===== src/rtl/chord_voice_allocator.sv =====
// chord_voice_allocator: voice allocation and beat-duration scheduler for the
// chord synthesis path. Note events are assigned to the lowest-index free
// voice; each voice counts its remaining beats while play is high and is
// released when the count runs out.
//
// Optional feature macro: VOICE_STEAL_EN
//   defined   - with no free voice, the note steals the active voice with the
//               smallest remaining count (lowest index on a tie); dropped is 0.
//   undefined - with no free voice, the note is discarded and dropped pulses.
module chord_voice_allocator #(
    parameter int NVOICES = 3,
    parameter int NOTE_W  = 6,
    parameter int DUR_W   = 6
) (
    input  logic                      clk,
    input  logic                      reset,
    input  logic                      play,
    input  logic [NOTE_W-1:0]         note,
    input  logic [DUR_W-1:0]          duration,
    input  logic                      new_note,
    input  logic                      beat,
    output logic [NVOICES-1:0]        voice_load,
    output logic [NVOICES*NOTE_W-1:0] voice_note,
    output logic [NVOICES-1:0]        voice_active,
    output logic [NVOICES-1:0]        voice_done,
    output logic                      full,
    output logic                      dropped
);

    // Per-voice state
    logic [NVOICES-1:0] active;
    logic [DUR_W-1:0]   rem    [NVOICES];
    logic [NOTE_W-1:0]  note_r [NVOICES];

    // Event qualification: a beat only counts while playing, and a
    // zero-length note is not an allocation request at all.
    logic tick;
    logic req;
    assign tick = beat & play;
    assign req  = new_note & (duration != '0);

    // Lowest-index voice that was idle at the start of the cycle. A voice
    // expiring on this same edge is still active here, so it is never chosen.
    logic [NVOICES-1:0] free_sel;
    logic               free_any;
    always_comb begin
        free_sel = '0;
        free_any = 1'b0;
        for (int i = 0; i < NVOICES; i++) begin
            if (!active[i] && !free_any) begin
                free_sel[i] = 1'b1;
                free_any    = 1'b1;
            end
        end
    end

    // Choose which voice (if any) this cycle's request loads, and whether
    // the request is discarded.
    logic [NVOICES-1:0] load_vec;
    logic               drop_now;
`ifdef VOICE_STEAL_EN
    logic [NVOICES-1:0] steal_sel;
    logic [DUR_W-1:0]   min_rem;
    // Smallest remaining count wins; strict compare keeps the lowest index on ties.
    always_comb begin
        steal_sel = NVOICES'(1);
        min_rem   = rem[0];
        for (int i = 1; i < NVOICES; i++) begin
            if (rem[i] < min_rem) begin
                min_rem      = rem[i];
                steal_sel    = '0;
                steal_sel[i] = 1'b1;
            end
        end
    end

    // With stealing, a request always lands on some voice.
    always_comb begin
        load_vec = '0;
        drop_now = 1'b0;
        if (req) begin
            load_vec = free_any ? free_sel : steal_sel;
        end
    end
`else
    // Without stealing, a request with no free voice is discarded.
    always_comb begin
        load_vec = '0;
        drop_now = 1'b0;
        if (req) begin
            if (free_any) begin
                load_vec = free_sel;
            end else begin
                drop_now = 1'b1;
            end
        end
    end
`endif

    // Voice state update: a load takes priority and keeps its full duration;
    // otherwise a qualifying beat counts down and releases an expiring voice.
    always_ff @(posedge clk or posedge reset) begin
        if (reset) begin
            active     <= '0;
            voice_done <= '0;
            voice_load <= '0;
            dropped    <= 1'b0;
            for (int i = 0; i < NVOICES; i++) begin
                rem[i]    <= '0;
                note_r[i] <= '0;
            end
        end else begin
            voice_load <= load_vec;
            dropped    <= drop_now;
            for (int i = 0; i < NVOICES; i++) begin
                voice_done[i] <= 1'b0;
                if (load_vec[i]) begin
                    active[i] <= 1'b1;
                    rem[i]    <= duration;
                    note_r[i] <= note;
                end else if (tick && active[i]) begin
                    if (rem[i] == DUR_W'(1)) begin
                        active[i]     <= 1'b0;
                        rem[i]        <= '0;
                        voice_done[i] <= 1'b1;
                    end else if (rem[i] != '0) begin
                        rem[i] <= rem[i] - DUR_W'(1);
                    end
                end
            end
        end
    end

    // Output packing
    genvar g;
    generate
        for (g = 0; g < NVOICES; g++) begin : g_note
            assign voice_note[g*NOTE_W +: NOTE_W] = note_r[g];
        end
    endgenerate

    assign voice_active = active;
    assign full         = &active;

endmodule


===== config.mk =====
export PLATFORM = asap7
export DESIGN_NAME = chord_voice_allocator
export DESIGN_NICKNAME = d
export VERILOG_FILES = /design/src/rtl/chord_voice_allocator.sv
export SDC_FILE = /design/constraint.sdc
export NUM_CORES = 1
export LEC_CHECK = 0
export BUFFER_PORTS_ARGS = -buffer_cell BUFx2_ASAP7_75t_R
export CAP_MARGIN = 10
export CORE_UTILIZATION = 50
export CORNER = BC
export CTS_CLUSTER_SIZE = 16
export DETAILED_ROUTE_END_ITERATION = 10
export HOLD_SLACK_MARGIN = 8.0
export PLACE_DENSITY_LB_ADDON = 0.15
export SLEW_MARGIN = 15
export SYNTH_ARGS = -nofsm -noshare
export SYNTH_HDL_FRONTEND = slang
export SYNTH_SLANG_ARGS = --single-unit

===== constraint.sdc =====
# times in ps, capacitances in fF
create_clock -name clk -period 310 [get_ports clk]
set_input_delay 0 -clock clk [delete_from_list [all_inputs] [get_ports clk]]
set_output_delay 0 -clock clk [all_outputs]
set_load 3 [all_outputs]

===== asap7_excerpts/config.mk =====
# Some lines of asap7/config.mk
# A value set with ?= is a default, which the design's own settings replace.
export DONT_USE_CELLS          = *x1p*_ASAP7* *xp*_ASAP7*
export DONT_USE_CELLS          += SDF* ICG*
export IO_PLACER_H             ?= M4
export IO_PLACER_V             ?= M5
export MIN_ROUTING_LAYER       ?= M2
export MIN_CLK_ROUTING_LAYER   ?= M4
export MAX_ROUTING_LAYER       ?= M7

===== asap7_excerpts/tech.lef =====
# Some lines of asap7/lef/asap7_tech_1x_201209.lef
LAYER M2
  TYPE ROUTING ;
  DIRECTION HORIZONTAL ;
  WIDTH 0.018 ;
  PITCH 0.045 0.036 ;
END M2
LAYER M3
  TYPE ROUTING ;
  DIRECTION VERTICAL ;
  PITCH 0.036 ;
  WIDTH 0.018 ;
END M3
LAYER M4
  TYPE ROUTING ;
  DIRECTION HORIZONTAL ;
  PITCH 0.048 ;
  WIDTH 0.024 ;
END M4
LAYER M5
  TYPE ROUTING ;
  DIRECTION VERTICAL ;
  PITCH 0.048 ;
  WIDTH 0.024 ;
END M5
LAYER M6
  TYPE ROUTING ;
  DIRECTION HORIZONTAL ;
  PITCH 0.064 ;
  WIDTH 0.032 ;
END M6
LAYER M7
  TYPE ROUTING ;
  DIRECTION VERTICAL ;
  PITCH 0.064 ;
  WIDTH 0.032 ;
  TYPE ROUTING ;
  DIRECTION VERTICAL ;
END M7
# Some lines of asap7/lef/asap7sc7p5t_28_R_1x_220121a.lef
SITE asap7sc7p5t
  CLASS CORE ;
  SIZE 0.054 BY 0.270 ;
END asap7sc7p5t

===== asap7_excerpts/setRC.tcl =====
# Some lines of asap7/setRC.tcl
# kohm/um and fF/um, for estimates until the routed wires are extracted.
set_layer_rc -layer M2 -resistance 4.62311E-02 -capacitance 1.84542E-01
set_layer_rc -layer M3 -resistance 3.63251E-02 -capacitance 1.53955E-01
set_layer_rc -layer M4 -resistance 2.03083E-02 -capacitance 1.89434E-01
set_layer_rc -layer M5 -resistance 1.93005E-02 -capacitance 1.71593E-01
set_layer_rc -layer M6 -resistance 1.18619E-02 -capacitance 1.76146E-01
set_layer_rc -layer M7 -resistance 1.25311E-02 -capacitance 1.47030E-01
set_wire_rc -signal -resistance 3.23151E-02 -capacitance 1.73323E-01
set_wire_rc -clock -resistance 5.13971E-02 -capacitance 1.44549E-01

===== asap7_excerpts/cells.lib =====
/* Excerpt of the cell library that the flow read, with its values unchanged. It holds, for a
   selection of cell families, the type with the most total area after synthesis (run 1). Some cells
   of the worst setup path after layout (run 1) are included. Delay tables are given for some arcs
   of that path, cut to the rows and columns near its slews and loads. Of an arc's conditions, only
   those that set its delay on the path are kept. The other tables are samples, cut to their first
   index points. Units and nominal conditions, the same in each file, are given once. Everything
   else is left out. */
/* asap7/lib/NLDM/asap7sc7p5t_AO_RVT_FF_nldm_211120.lib.gz */
library (asap7sc7p5t_AO_RVT_FF_nldm_211120) {
  delay_model : table_lookup;
  capacitive_load_unit (1,ff);
  leakage_power_unit : "1pW";
  time_unit : "1ps";
  voltage_unit : "1V";
  nom_temperature : 0;
  nom_voltage : 0.77;
  operating_conditions (PVT_0P77V_0C) {
    process : 1;
    temperature : 0;
    voltage : 0.77;
  }
  lu_table_template (delay_template_7x7_x1) {
    variable_1 : input_net_transition;
    variable_2 : total_output_net_capacitance;
  }
  cell (AO221x1_ASAP7_75t_R) {
    area : 0.1458;
    pin (Y) {
      direction : output;
      function : "(A1 * A2) + (B1 * B2) + (C)";
      max_capacitance : 46.08;
      timing () {
        related_pin : "A2";
        timing_sense : positive_unate;
        timing_type : combinational;
        when : "(A1 * !B1 * !B2 * !C)";
        cell_rise (delay_template_7x7_x1) {
          index_1 ("10, 20");
          index_2 ("0.72, 1.44, 2.88");
          values ( \
            "20.6938, 23.2567, 27.6454", \
            "22.6326, 25.187, 29.551" \
          );
        }
      }
    }
    pin (A1) {
      direction : input;
      capacitance : 0.524398;
    }
    pin (A2) {
      direction : input;
      capacitance : 0.490212;
    }
    pin (B1) {
      direction : input;
      capacitance : 0.570435;
    }
    pin (B2) {
      direction : input;
      capacitance : 0.537586;
    }
    pin (C) {
      direction : input;
      capacitance : 0.534412;
    }
  }
}
/* asap7/lib/NLDM/asap7sc7p5t_INVBUF_RVT_FF_nldm_220122.lib.gz */
library (asap7sc7p5t_INVBUF_RVT_FF_nldm_211120) {
  lu_table_template (delay_template_7x7_x1) {
    variable_1 : input_net_transition;
    variable_2 : total_output_net_capacitance;
  }
  cell (BUFx2_ASAP7_75t_R) {
    area : 0.0729;
    pin (Y) {
      direction : output;
      function : "A";
      max_capacitance : 92.16;
      timing () {
        related_pin : "A";
        timing_sense : positive_unate;
        timing_type : combinational;
        cell_rise (delay_template_7x7_x1) {
          index_1 ("5, 10, 20");
          index_2 ("1.44, 2.88");
          values ( \
            "12.833, 15.1458", \
            "14.375, 16.6819", \
            "17.1077, 19.4002" \
          );
        }
      }
    }
    pin (A) {
      direction : input;
      capacitance : 0.577042;
    }
  }
  cell (INVx1_ASAP7_75t_R) {
    area : 0.04374;
    leakage_power () {
      value : 32.6162;
    }
    pin (Y) {
      direction : output;
      function : "!A";
      max_capacitance : 46.08;
    }
    pin (A) {
      direction : input;
      capacitance : 0.683716;
    }
  }
  cell (INVx2_ASAP7_75t_R) {
    area : 0.05832;
    pin (Y) {
      direction : output;
      function : "!A";
      max_capacitance : 92.16;
      timing () {
        related_pin : "A";
        timing_sense : negative_unate;
        timing_type : combinational;
        cell_rise (delay_template_7x7_x1) {
          index_1 ("40, 80");
          index_2 ("1.44, 2.88, 5.76");
          values ( \
            "10.978, 14.9511, 21.1601", \
            "14.7425, 20.1642, 28.4331" \
          );
        }
      }
    }
    pin (A) {
      direction : input;
      capacitance : 1.32045;
    }
  }
  cell (INVx4_ASAP7_75t_R) {
    area : 0.08748;
    pin (Y) {
      direction : output;
      function : "!A";
      max_capacitance : 184.32;
      timing () {
        related_pin : "A";
        timing_sense : negative_unate;
        timing_type : combinational;
        cell_rise (delay_template_7x7_x1) {
          index_1 ("20, 40");
          index_2 ("2.88, 5.76");
          values ( \
            "8.36715, 11.3592", \
            "11.0882, 15.041" \
          );
        }
      }
    }
    pin (A) {
      direction : input;
      capacitance : 2.5933;
    }
  }
}
/* asap7/lib/NLDM/asap7sc7p5t_OA_RVT_FF_nldm_211120.lib.gz */
library (asap7sc7p5t_OA_RVT_FF_nldm_211120) {
  power_lut_template (power_template_7x7_x1) {
    variable_1 : input_transition_time;
    variable_2 : total_output_net_capacitance;
  }
  cell (OA21x2_ASAP7_75t_R) {
    area : 0.10206;
    leakage_power () {
      value : 118.393;
    }
    pin (Y) {
      direction : output;
      function : "(A1 * B) + (A2 * B)";
      max_capacitance : 92.16;
      internal_power () {
        related_pin : "B";
        when : "(!A1 * A2)";
        rise_power (power_template_7x7_x1) {
          index_1 ("5, 10, 20");
          index_2 ("1.44, 2.88");
          values ( \
            "0.2211, 0.231332", \
            "0.215092, 0.224645", \
            "0.210249, 0.217085" \
          );
        }
      }
    }
    pin (A1) {
      direction : input;
      capacitance : 0.618357;
    }
    pin (A2) {
      direction : input;
      capacitance : 0.64849;
    }
    pin (B) {
      direction : input;
      capacitance : 0.636321;
    }
  }
}
/* asap7/lib/NLDM/asap7sc7p5t_SIMPLE_RVT_FF_nldm_211120.lib.gz */
library (asap7sc7p5t_SIMPLE_RVT_FF_nldm_250407) {
  lu_table_template (delay_template_7x7) {
    variable_1 : input_net_transition;
    variable_2 : total_output_net_capacitance;
  }
  cell (AND3x2_ASAP7_75t_R) {
    area : 0.10206;
    pin (Y) {
      direction : output;
      function : "(A * B * C)";
      max_capacitance : 92.16;
      timing () {
        related_pin : "B";
        timing_sense : positive_unate;
        timing_type : combinational;
        cell_rise (delay_template_7x7) {
          index_1 ("5, 10, 20");
          index_2 ("5.76, 11.52, 23.04, 46.08");
          values ( \
            "28.2793, 36.7015, 52.3298, 82.8674", \
            "29.2467, 37.6778, 53.3062, 83.8467", \
            "31.2366, 39.6655, 55.2989, 85.8438" \
          );
        }
      }
    }
    pin (A) {
      direction : input;
      capacitance : 0.654126;
    }
    pin (B) {
      direction : input;
      capacitance : 0.612335;
    }
    pin (C) {
      direction : input;
      capacitance : 0.645518;
    }
  }
  cell (NAND2x2_ASAP7_75t_R) {
    area : 0.1458;
    pin (Y) {
      direction : output;
      function : "(!A) + (!B)";
      max_capacitance : 92.16;
      timing () {
        related_pin : "B";
        timing_sense : negative_unate;
        timing_type : combinational;
        cell_fall (delay_template_7x7) {
          index_1 ("40, 80, 160");
          index_2 ("2.88, 5.76, 11.52");
          values ( \
            "12.4305, 17.5801, 25.558", \
            "14.888, 21.7986, 32.4248", \
            "17.1735, 26.2761, 40.5253" \
          );
        }
      }
    }
    pin (A) {
      direction : input;
      capacitance : 2.09909;
    }
    pin (B) {
      direction : input;
      capacitance : 2.22176;
    }
  }
}
/* asap7/lib/NLDM/asap7sc7p5t_SEQ_RVT_FF_nldm_220123.lib */
library (asap7sc7p5t_SEQ_RVT_FF_nldm_220123) {
  lu_table_template (delay_template_7x7) {
    variable_1 : input_net_transition;
    variable_2 : total_output_net_capacitance;
  }
  power_lut_template (passive_power_template_7x1) {
    variable_1 : input_transition_time;
  }
  cell (DFFASRHQNx1_ASAP7_75t_R) {
    area : 0.37908;
    leakage_power () {
      value : 190.671;
    }
    pin (QN) {
      direction : output;
      function : "IQN";
      max_capacitance : 46.08;
      timing () {
        related_pin : "CLK";
        timing_sense : non_unate;
        timing_type : rising_edge;
        cell_fall (delay_template_7x7) {
          index_1 ("20, 40");
          index_2 ("2.88, 5.76, 11.52");
          values ( \
            "51.0991, 60.73, 76.2625", \
            "55.2367, 64.8754, 80.4174" \
          );
        }
      }
    }
    pin (CLK) {
      direction : input;
      capacitance : 0.503152;
      internal_power () {
        when : "(!D * !RESETN * !SETN * !QN)";
        rise_power (passive_power_template_7x1) {
          index_1 ("5, 10");
          values ( \
            "0.3345, 0.32966" \
          );
        }
      }
    }
    pin (D) {
      direction : input;
      capacitance : 0.623429;
    }
    pin (RESETN) {
      direction : input;
      capacitance : 0.802909;
    }
    pin (SETN) {
      direction : input;
      capacitance : 1.16446;
    }
    ff (IQN,IQNN) {
      clear : "!SETN";
      clocked_on : "CLK";
      next_state : "!D";
      preset : "!RESETN";
    }
  }
}

# ---- Yosys cells after proc, flatten, opt, wreduce, memory -nomap -nowiden
# Cells that the tools add are included.
dict set report totals {
  word_cells 87
  input_bits 17
  out_inout_bits 29
  regBits 46
}
dict set report op_classes {
  addsub 3
  n_reduce_logical 28
  n_mux 39
  eq_ne 3
  bitwise_logic 2
}
# operator n
set op_table {}
lappend op_table {{$mux 6} 12}
lappend op_table {{$mux 1} 25}
lappend op_table {{$reduce_bool 6->1} 4}
lappend op_table {{$eq 6x1->1 const B} 3}
lappend op_table {{$sub 6x1->6 const B} 3}
lappend op_table {{$reduce_and 2->1} 6}
lappend op_table {{$reduce_bool 2->1} 6}
lappend op_table {{$reduce_bool 3->1} 3}
lappend op_table {{$mux 3} 2}
lappend op_table {{$logic_and 1x1->1} 5}
lappend op_table {{$logic_not 1->1} 3}
lappend op_table {{$reduce_and 3->1} 1}
lappend op_table {{$and 1x1->1} 2}

# ---- Depth between registers and ports, before layout
# Gate-level depths: netlist (run 1).
dict set report logic_depth {
  depth_word 10
  ltp_mapped 6
  mapped_depth_nobuf 5
}

# ---- Least setup slack after synthesis (run 1)
# OpenSTA, ideal clock, no wires.
dict set report synth_timing {
  path_kind {reg-to-reg}
  startpoint {register rem[7] in the netlist's numbering}
  endpoint {register rem[7] in the netlist's numbering}
  path_slack_ps 129.5
  t_required_ps 295.2
  setup_ps 14.8
  stages_incl_launch_ff 5
  arrival_ps 165.6
  synth_period_minus_slack_ps 180.5
  n_path_buf 0
  path_cell_list {DFFASRHQNx1 AND5x2 AOI211x1 AOI21x1 AO221x2}
}
dict set report synth_between {
  elab_chain_cells 5
  elab_cells_between_ends 9
  cone_classes {add/sub: 1; eq/ne: 1; mux: 4; reduce/logical: 3}
}
# item line_no
set synth_rtl {}
lappend synth_rtl {{start: declaration} 32} ;# logic [DUR_W-1:0] rem [NVOICES];
lappend synth_rtl {{start signal: indexed assignment} 119} ;# rem[i] <= duration;
lappend synth_rtl {{start signal: indexed assignment} 127} ;# rem[i] <= rem[i] - DUR_W'(1);
lappend synth_rtl {{$sub 6x1->6} 127}
lappend synth_rtl {{$mux 6} 126} ;# end else if (rem[i] != '0) begin
lappend synth_rtl {{$mux 6} 122} ;# if (rem[i] == DUR_W'(1)) begin
lappend synth_rtl {{$mux 6} 121} ;# end else if (tick && active[i]) begin
lappend synth_rtl {{$mux 6} 117} ;# if (load_vec[i]) begin
# Parallel ways exist; a longest one is shown, timed or not. The select of a mux whose other input is x is not followed.
# A chain may end at the register's enable or synchronous reset.

# ---- Worst setup path after layout (run 1)
dict set report layout_timing {
  startpoint {register active[1] (netlist: voice_active[1])}
  endpoint {register rem[2] in the netlist's numbering}
}
dict set report layout_between {
  elab_chain_cells 10
  elab_cells_between_ends 13
  cone_classes {mux: 6; reduce/logical: 7}
}
# item line_no
set layout_rtl {}
lappend layout_rtl {{start: declaration} 31} ;# logic [NVOICES-1:0] active;
lappend layout_rtl {{start signal: assignment} 104} ;# active <= '0;
lappend layout_rtl {{start signal: indexed assignment} 118} ;# active[i] <= 1'b1;
lappend layout_rtl {{start signal: indexed assignment} 123} ;# active[i] <= 1'b0;
lappend layout_rtl {{$logic_not 1->1 (*)} 50} ;# if (!active[i] && !free_any) begin
lappend layout_rtl {{$logic_and 1x1->1 (*)} 50}
lappend layout_rtl {{$mux 1 (*)} 50}
lappend layout_rtl {{$logic_not 1->1} 50}
lappend layout_rtl {{$logic_and 1x1->1} 50}
lappend layout_rtl {{$mux 1} 50}
lappend layout_rtl {{$mux 3 (*)} 91} ;# if (free_any) begin
lappend layout_rtl {{$mux 3 (*)} 90} ;# if (req) begin
lappend layout_rtl {{named net load_vec[2]} 59} ;# logic [NVOICES-1:0] load_vec;
lappend layout_rtl {{$reduce_bool 3->1 (no line) / $reduce_bool 2->1 (equally long branches)} --}
lappend layout_rtl {{$reduce_and 2->1 (no line)} --}
# Mark *: on every way through the listed nets, which the timed path passes. The rest lies on a longest branch.

# ---- Cells and area after synthesis (run 1), for the excerpt's cell types
# cell n area_um2
set synth_cells_by_type {}
lappend synth_cells_by_type {DFFASRHQNx1 46 17.438}
lappend synth_cells_by_type {OA21x2 23 2.347}
lappend synth_cells_by_type {INVx1 48 2.100}
lappend synth_cells_by_type {AO221x1 6 0.875}
lappend synth_cells_by_type {INVx4 2 0.175}
lappend synth_cells_by_type {NAND2x2 1 0.146}
lappend synth_cells_by_type {INVx2 2 0.117}
lappend synth_cells_by_type {AND3x2 1 0.102}
lappend synth_cells_by_type {BUFx2 1 0.073}
lappend synth_cells_by_type {{types not in the excerpt (28)} 108 11.664}
lappend synth_cells_by_type {total 238 35.036}

# ---- Cell delays on the worst setup path of the routed design (run 1)
# Extracted parasitics: loads include the wires, and delays are computed at the effective capacitance, not at the whole load.
dict set report layout_launch {
  path_kind {reg-to-reg}
  launch_clk_at_ps 41.1
}
# cell pins edge_in_out wire_delay_in_ps input_slew_ps load_fF arc_delay_ps
set layout_path_arcs {}
lappend layout_path_arcs {DFFASRHQNx1 CLK->QN rise->fall 0.0 32.0 10.01 74.2}
lappend layout_path_arcs {INVx2 A->Y fall->rise 0.6 64.1 2.08 15.3}
lappend layout_path_arcs {AND3x2 B->Y rise->rise 0.2 19.1 12.18 39.7}
lappend layout_path_arcs {NAND2x2 B->Y rise->fall 1.5 44.1 11.42 25.4}
lappend layout_path_arcs {INVx4 A->Y fall->rise 1.0 38.9 1.86 9.5}
lappend layout_path_arcs {AO221x1 A2->Y rise->rise 0.1 11.1 0.63 20.6}
lappend layout_path_arcs {BUFx2 A->Y rise->rise 0.0 9.1 0.73 12.9}
dict set report layout_path_end {
  arrival_ps 242.3
  t_required_ps 338.7
  path_slack_ps 96.4
}

==> results of run 1 <==
per-stage QoR:
step / cells / hold slack (ps) / total power [mW] / instance area, µm² / utilization (%)
after detailed placement: 382 / 19.7 / 0.720 / 41.4 / 61.5
after global placement: 382 / 19.5 / 0.717 / 41.4 / 61.5
after CTS: 438 / 8.44 / 0.878 / 45.7 / 67.9
after floorplan: 283 / 3.48 / 0.649 / 37.0 / -
final: 439 / 9.29 / 0.879 / 45.8 / 68.0
after global routing: 439 / 8.26 / 0.905 / 45.8 / 68.0
flip-flops by register name, summed over array words and instances, names as in the netlist:
name,count
voice_note,18
voice_active,3
rem,18
dropped,1
voice_done,3
voice_load,3
cell type report:
class	count	area [µm²]
multi-input cells	132	14.5
clock inverters	2	0.175
tie cells	46	2.01
well taps	60	1.75
fillers	359	21.6
clock buffers	6	0.598
inverters	52	2.39
repair buffers	95	6.94
flip-flops and latches	46	17.4
power groups by stage:
stage,Clock (mW),Sequential [mW],Combinational (mW)
3_5_place_dp,0,0.347,0.373
4_1_cts,0.126,0.341,0.410
2_1_floorplan,0,0.331,0.318
3_3_place_gp,0,0.347,0.370
6_report,0.125,0.342,0.412
5_1_grt,0.131,0.346,0.428
cell usage in the layout, fill, tap and decap left out, drive strengths merged:
cell / count
AOI211: 3
AO21: 19
OAI22: 1
AO33: 1
OR3: 1
DFFASRHQN: 46
AOI22: 1
XNOR2: 1
AO32: 11
OAI21: 6
OR2: 7
OR4: 1
AND3: 6
NAND2: 7
NOR2: 7
AOI21: 4
BUF: 101
AND2: 8
OA21: 23
AO221: 10
AND4: 11
AO31: 1
AND5: 1
TIEHI: 46
NOR3: 2
INV: 54
kinds of logic after synthesis:
group / synth area share [%]
simple gates: 14.6
compound gates: 26.2
flops: 49.8
xor+xnor: 0.458
buf+inv: 8.78
other cells: 0.125
per-layer routing:
layer / global-route usage [%] / part of all wire, % / up-vias
M7: 0 / 0 / -
M6: 0 / 0 / 0
M5: 2.75 / 3.5 / 0
M4: 2.57 / 11 / 40
M3: 17.9 / 49 / 226
M2: 21.1 / 36 / 1582
M1: - / - / 1054
worst min-delay path, cell delays in order:
cell and delay (ps):
BUFx2 10, BUFx2 15, BUFx2 16, AO32x1 14, AO21x1 13
final timing paths:
check,start,cells after the start,endpoint,slack (ps)
max in group asynchronous,reset,6,rem[7]$_DFFE_PP0P_,255
max reg2reg,voice_active[1]$_DFFE_PP0P_,6,rem[2]$_DFFE_PP0P_,96
min reg2reg,rem[5]$_DFFE_PP0P_,1,rem[5]$_DFFE_PP0P_,44
min,duration[4],5,rem[16]$_DFFE_PP0P_,9
min in group asynchronous,reset,6,voice_note[4]$_DFFE_PP0P_,16
max,voice_active[1]$_DFFE_PP0P_,6,rem[2]$_DFFE_PP0P_,96
repair_timing:
item,CTS,global route
hold buffers,48,1
hold endpoints to repair,84,3
endpoints found under the setup margin,0,0
setup buffers,0,0
==> flow_metrics.tcl, run 1 <==
set metrics [dict create \
    drt_pass1_iterations 2 \
    vdd_drop_max_v 0.00385 \
    path_cells "INVx2, AND3x2, NAND2x2, INVx4, AO221x1, BUFx2" \
    cts_buffers 5 \
    wl_m3_um 382 \
    grt_pass1_vias 2669 \
    gp_congestion 0.561 \
    fin_nets 395 \
    fmax_ghz 4.68 \
    power.switching_uw 341 \
    rsz0062_at_grt "no" \
    crit_type "flop to flop" \
    synth-seq-area-share_pct 49.8 \
    drc 0 \
    yosysMostFrequentCell "INVx1" \
    synth.top_cell.area_share_pct 49.8 \
    dieWidth_um 10.4 \
    p_clk_share_pct 14.2 \
    dieArea_um2 108 \
    worstPathArrival_ps 242 \
    cp_top_family "flip-flops" \
    yosys-top-cells-count "INVx1, DFFASRHQNx1, OA21x2" \
    cts_tree "built" \
    cp_max_fo 13 \
    slowest_delay_ps 74 \
    vias_per_cell 6.61 \
    drt_iter0_markers 38 \
    cp-end-kind "flop" \
    synth_area_leaders "DFFASRHQNx1, OA21x2, INVx1" \
    m2Wirelength_um 282 \
    core_um2 67.4 \
    hold_path_class "input pin to flop" \
    critPathSlowestCell "DFFASRHQNx1" \
    grtUsageTotal_pct 9.06 \
    power_leakage_nw 22.0 \
    port_buffers 45 \
    grt_max_degree 47 \
    area_growth_syn_to_layout_pct 30.7 \
    fin_crit_ps 214 \
    p_per_area_nw_per_um2 19200 \
    dr_wl_m4_um 84 \
    syn_area_um2 35.0 \
    tns_ps 0 \
    cts_root_buffer "BUFx2" \
    fp.dieH_um 10.4 \
    drv_cap 0 \
    synth_top_cell_by_area "DFFASRHQNx1" \
    yosys_warnings 1 \
    maxSlewHeadroom_pct 64.4 \
    power.share.sequential_pct 38.9 \
    initial_core_util_pct 52.0 \
    netSwitchingFraction_pct 38.8 \
    grt_overflow 0 \
    hpwlAfterDp_um 532 \
    drive_above_1_share_pct 41.7 \
    clk_latency_ps 43 \
    antennaDiodeCount 0 \
    internal_power_uw 538 \
    start_kind "flop" \
    avgSynthCellArea_um2 0.147 \
    synth_flop_cell "DFFASRHQNx1" \
    ioPinCount 46 \
    pre_cts_ws_ps 116 \
    combPwrFrac_pct 46.9 \
    finalSetupViolations 0 \
    critPathBufInv 3 \
    fin_skew_ps 4.70 \
    synth_seq_cells 46 \
    crit_required_ps 339 \
    async_flop_share_pct 100 \
    hold_viol_final 0 \
    tightest_slew_ps 114 \
    rows 30 \
    synth_cell_types 37 \
    htreeDepth 2 \
    clockBufferDepth 2 \
    syn_inst 238 \
    antenna_left 0 \
    fin_ws_ps 96.4 \
    run_status "complete, no violations" \
    maxSlewViolCount 0 \
    cts_resized 0 \
    vias 2902 \
    wl_per_cell_um 1.77 \
    period_share_pct 68.9 \
    cts.sinks 46 \
    grt_first_pass_wirelength_um 1280 \
    clk_pin_slew_ps 34 \
    wl_um 777 \
]
(Power assumes the default switching activity.)
==> run 2, diff against run 1 <==
clock period = 220 ps   (was 310 ps; I/O delays follow)
==> run 2 against run 1 <==
Via count decreased by 2.0%. Clock power increased by 41%. Highest routed layer unchanged. Critical path depth increased by 2. Sequential power increased by 36%. Maximum frequency increased by 5.3%. Die area unchanged. Clock-buffer cell count increased by 1. Sequential share of layout area decreased by 0.42 points. Clock skew decreased by 1.0 ps. Non-clock buffer count increased by 6. Cell area increased by 1.1%.
==> flow_metrics.tcl, run 2 (synthesized netlist as in run 1, its figures left out) <==
set metrics [dict create \
    run_status "complete, no violations" \
    cp_top_family "buffers and inverters" \
    ioPinCount 46 \
    drc 0 \
    fp.dieH_um 10.4 \
    wl_um 762 \
    seqCellArea_um2 17.4 \
    drt_pass1_iterations 4 \
    initial_core_util_pct 52.0 \
    cts_tree "built" \
    finalNonFillerCells 445 \
    p_per_area_nw_per_um2 27100 \
    critPathSlowestCell "DFFASRHQNx1" \
    drv_cap 0 \
    start_kind "flop" \
    worstPathArrival_ps 233 \
    antenna_left 0 \
    slowest_delay_ps 50 \
    vdd_drop_max_v 0.00602 \
    critPathBufInv 4 \
    grt_max_degree 47 \
    hpwlAfterDp_um 518 \
    maxSlewViolCount 0 \
    numPlacedInstances 387 \
    vias_per_cell 6.39 \
    cts_root_buffer "BUFx2" \
    path_cells "BUFx3, AND2x2, OAI21x1, BUFx2, INVx4, NOR2x2, AO221x1, BUFx2" \
    total_power_mw 1.25 \
    gp_congestion 0.588 \
    mostFrequentLayoutCell "BUFx2" \
    hold_viol_final 0 \
    vias 2845 \
    clk_latency_ps 41 \
    dieArea_um2 108 \
    grt_overflow 0 \
    period_share_pct 92.2 \
    cts_buffers 5 \
    final_cell_mix "BUFx2, INVx1, DFFASRHQNx1, TIEHIx1, OA21x2" \
    finalSetupViolations 0 \
    fin_util_pct 68.7 \
    grtUsageTotal_pct 8.78 \
    clk_pin_slew_ps 31 \
    grt_pass1_vias 2661 \
    tightest_slew_ps 109 \
    power_leakage_nw 22.4 \
    cp-end-kind "flop" \
    fmax_ghz 4.93 \
    rsz0062_at_grt "no" \
    multi_input_area_um2 14.5 \
    cts.sinks 46 \
    clockBufferDepth 2 \
    rows 30 \
    grt_first_pass_wirelength_um 1240 \
    cp_max_fo 10 \
    hold_path_class "input pin to flop" \
    core_um2 67.4 \
    crit_type "flop to flop" \
    htreeDepth 2 \
    fillCellCount 358 \
    wl_per_cell_um 1.71 \
    port_buffers 45 \
    tns_ps 0 \
    antennaDiodeCount 0 \
    critPathMostFrequentCell "BUFx2" \
    maxSlewHeadroom_pct 65.9 \
    fin_nets 401 \
    fin_crit_ps 203 \
    drt_iter0_markers 60 \
    crit_required_ps 250 \
    fin_skew_ps 3.68 \
    area_growth_syn_to_layout_pct 32.1 \
    drive_above_1_share_pct 42.6 \
    dieWidth_um 10.4 \
]
[run 2: timing repair]
item	4_1_cts	5_1_grt
hold endpoints to repair	84	7
gates resized for setup	0	0
hold buffers	48	2
setup buffers	0	0
[run 2: where the power goes]
group / leakage (nW) / switching, mW / internal [mW]
Clock: 0.571 / 0.104 / 0.0718
Combinational: 16.7 / 0.306 / 0.305
Sequential: 5.13 / 0.0691 / 0.396
Total: 22.4 / 0.479 / 0.773
[run 2: final cells by class]
class                      instances  area share (%)
sequential                        46            37.7
tap                               60            3.78
clock buffer                       7            1.45
inverter                          52            5.17
timing repair buffer             101            16.1
clock inverter                     1           0.220
tie                               46            4.35
multi-input combinational        132            31.3
[run 2: worst min-delay path, stage by stage]
cell	delay [ps]
BUFx2	11
BUFx2	12
BUFx2	12
BUFx2	15
OA21x2	17
[run 2: per-layer routing]
layer,track usage [%],wire [µm]
M7,0,0
M6,0,0
M5,3.25,35
M4,2.42,83
M3,17.0,368
M2,20.5,275
[run 2: path summary, 6_finish.rpt]
| check | startpoint | endpoint | slack [ps] | cells past startpoint |
|---|---|---|---|---|
| hold reg to reg | rem[5]$_DFFE_PP0P_ | rem[5]$_DFFE_PP0P_ | 45 | 1 |
| hold / removal | note[0] | voice_note[6]$_DFFE_PP0P_ | 10 | 5 |
| min in group asynchronous | reset | voice_note[3]$_DFFE_PP0P_ | 19 | 6 |
| max in group asynchronous | reset | rem[7]$_DFFE_PP0P_ | 167 | 6 |
| setup / recovery | voice_active[0]$_DFFE_PP0P_ | rem[15]$_DFFE_PP0P_ | 17 | 8 |
| setup reg to reg | voice_active[0]$_DFFE_PP0P_ | rem[15]$_DFFE_PP0P_ | 17 | 8 |
[run 2: stage by stage]
| step | hold WS [ps] | cell area [µm²] | worst slack [ps] |
|---|---|---|---|
| 3_3_place_gp | 19.0 | 41.9 | 40.4 |
| 2_1_floorplan | 3.48 | 37.0 | 39.5 |
| 5_1_grt | 8.50 | 46.3 | 10.9 |
| 4_1_cts | 8.22 | 46.1 | 17.1 |
| 6_report | 10.5 | 46.3 | 17.1 |
| 3_5_place_dp | 19.1 | 41.9 | 35.4 |
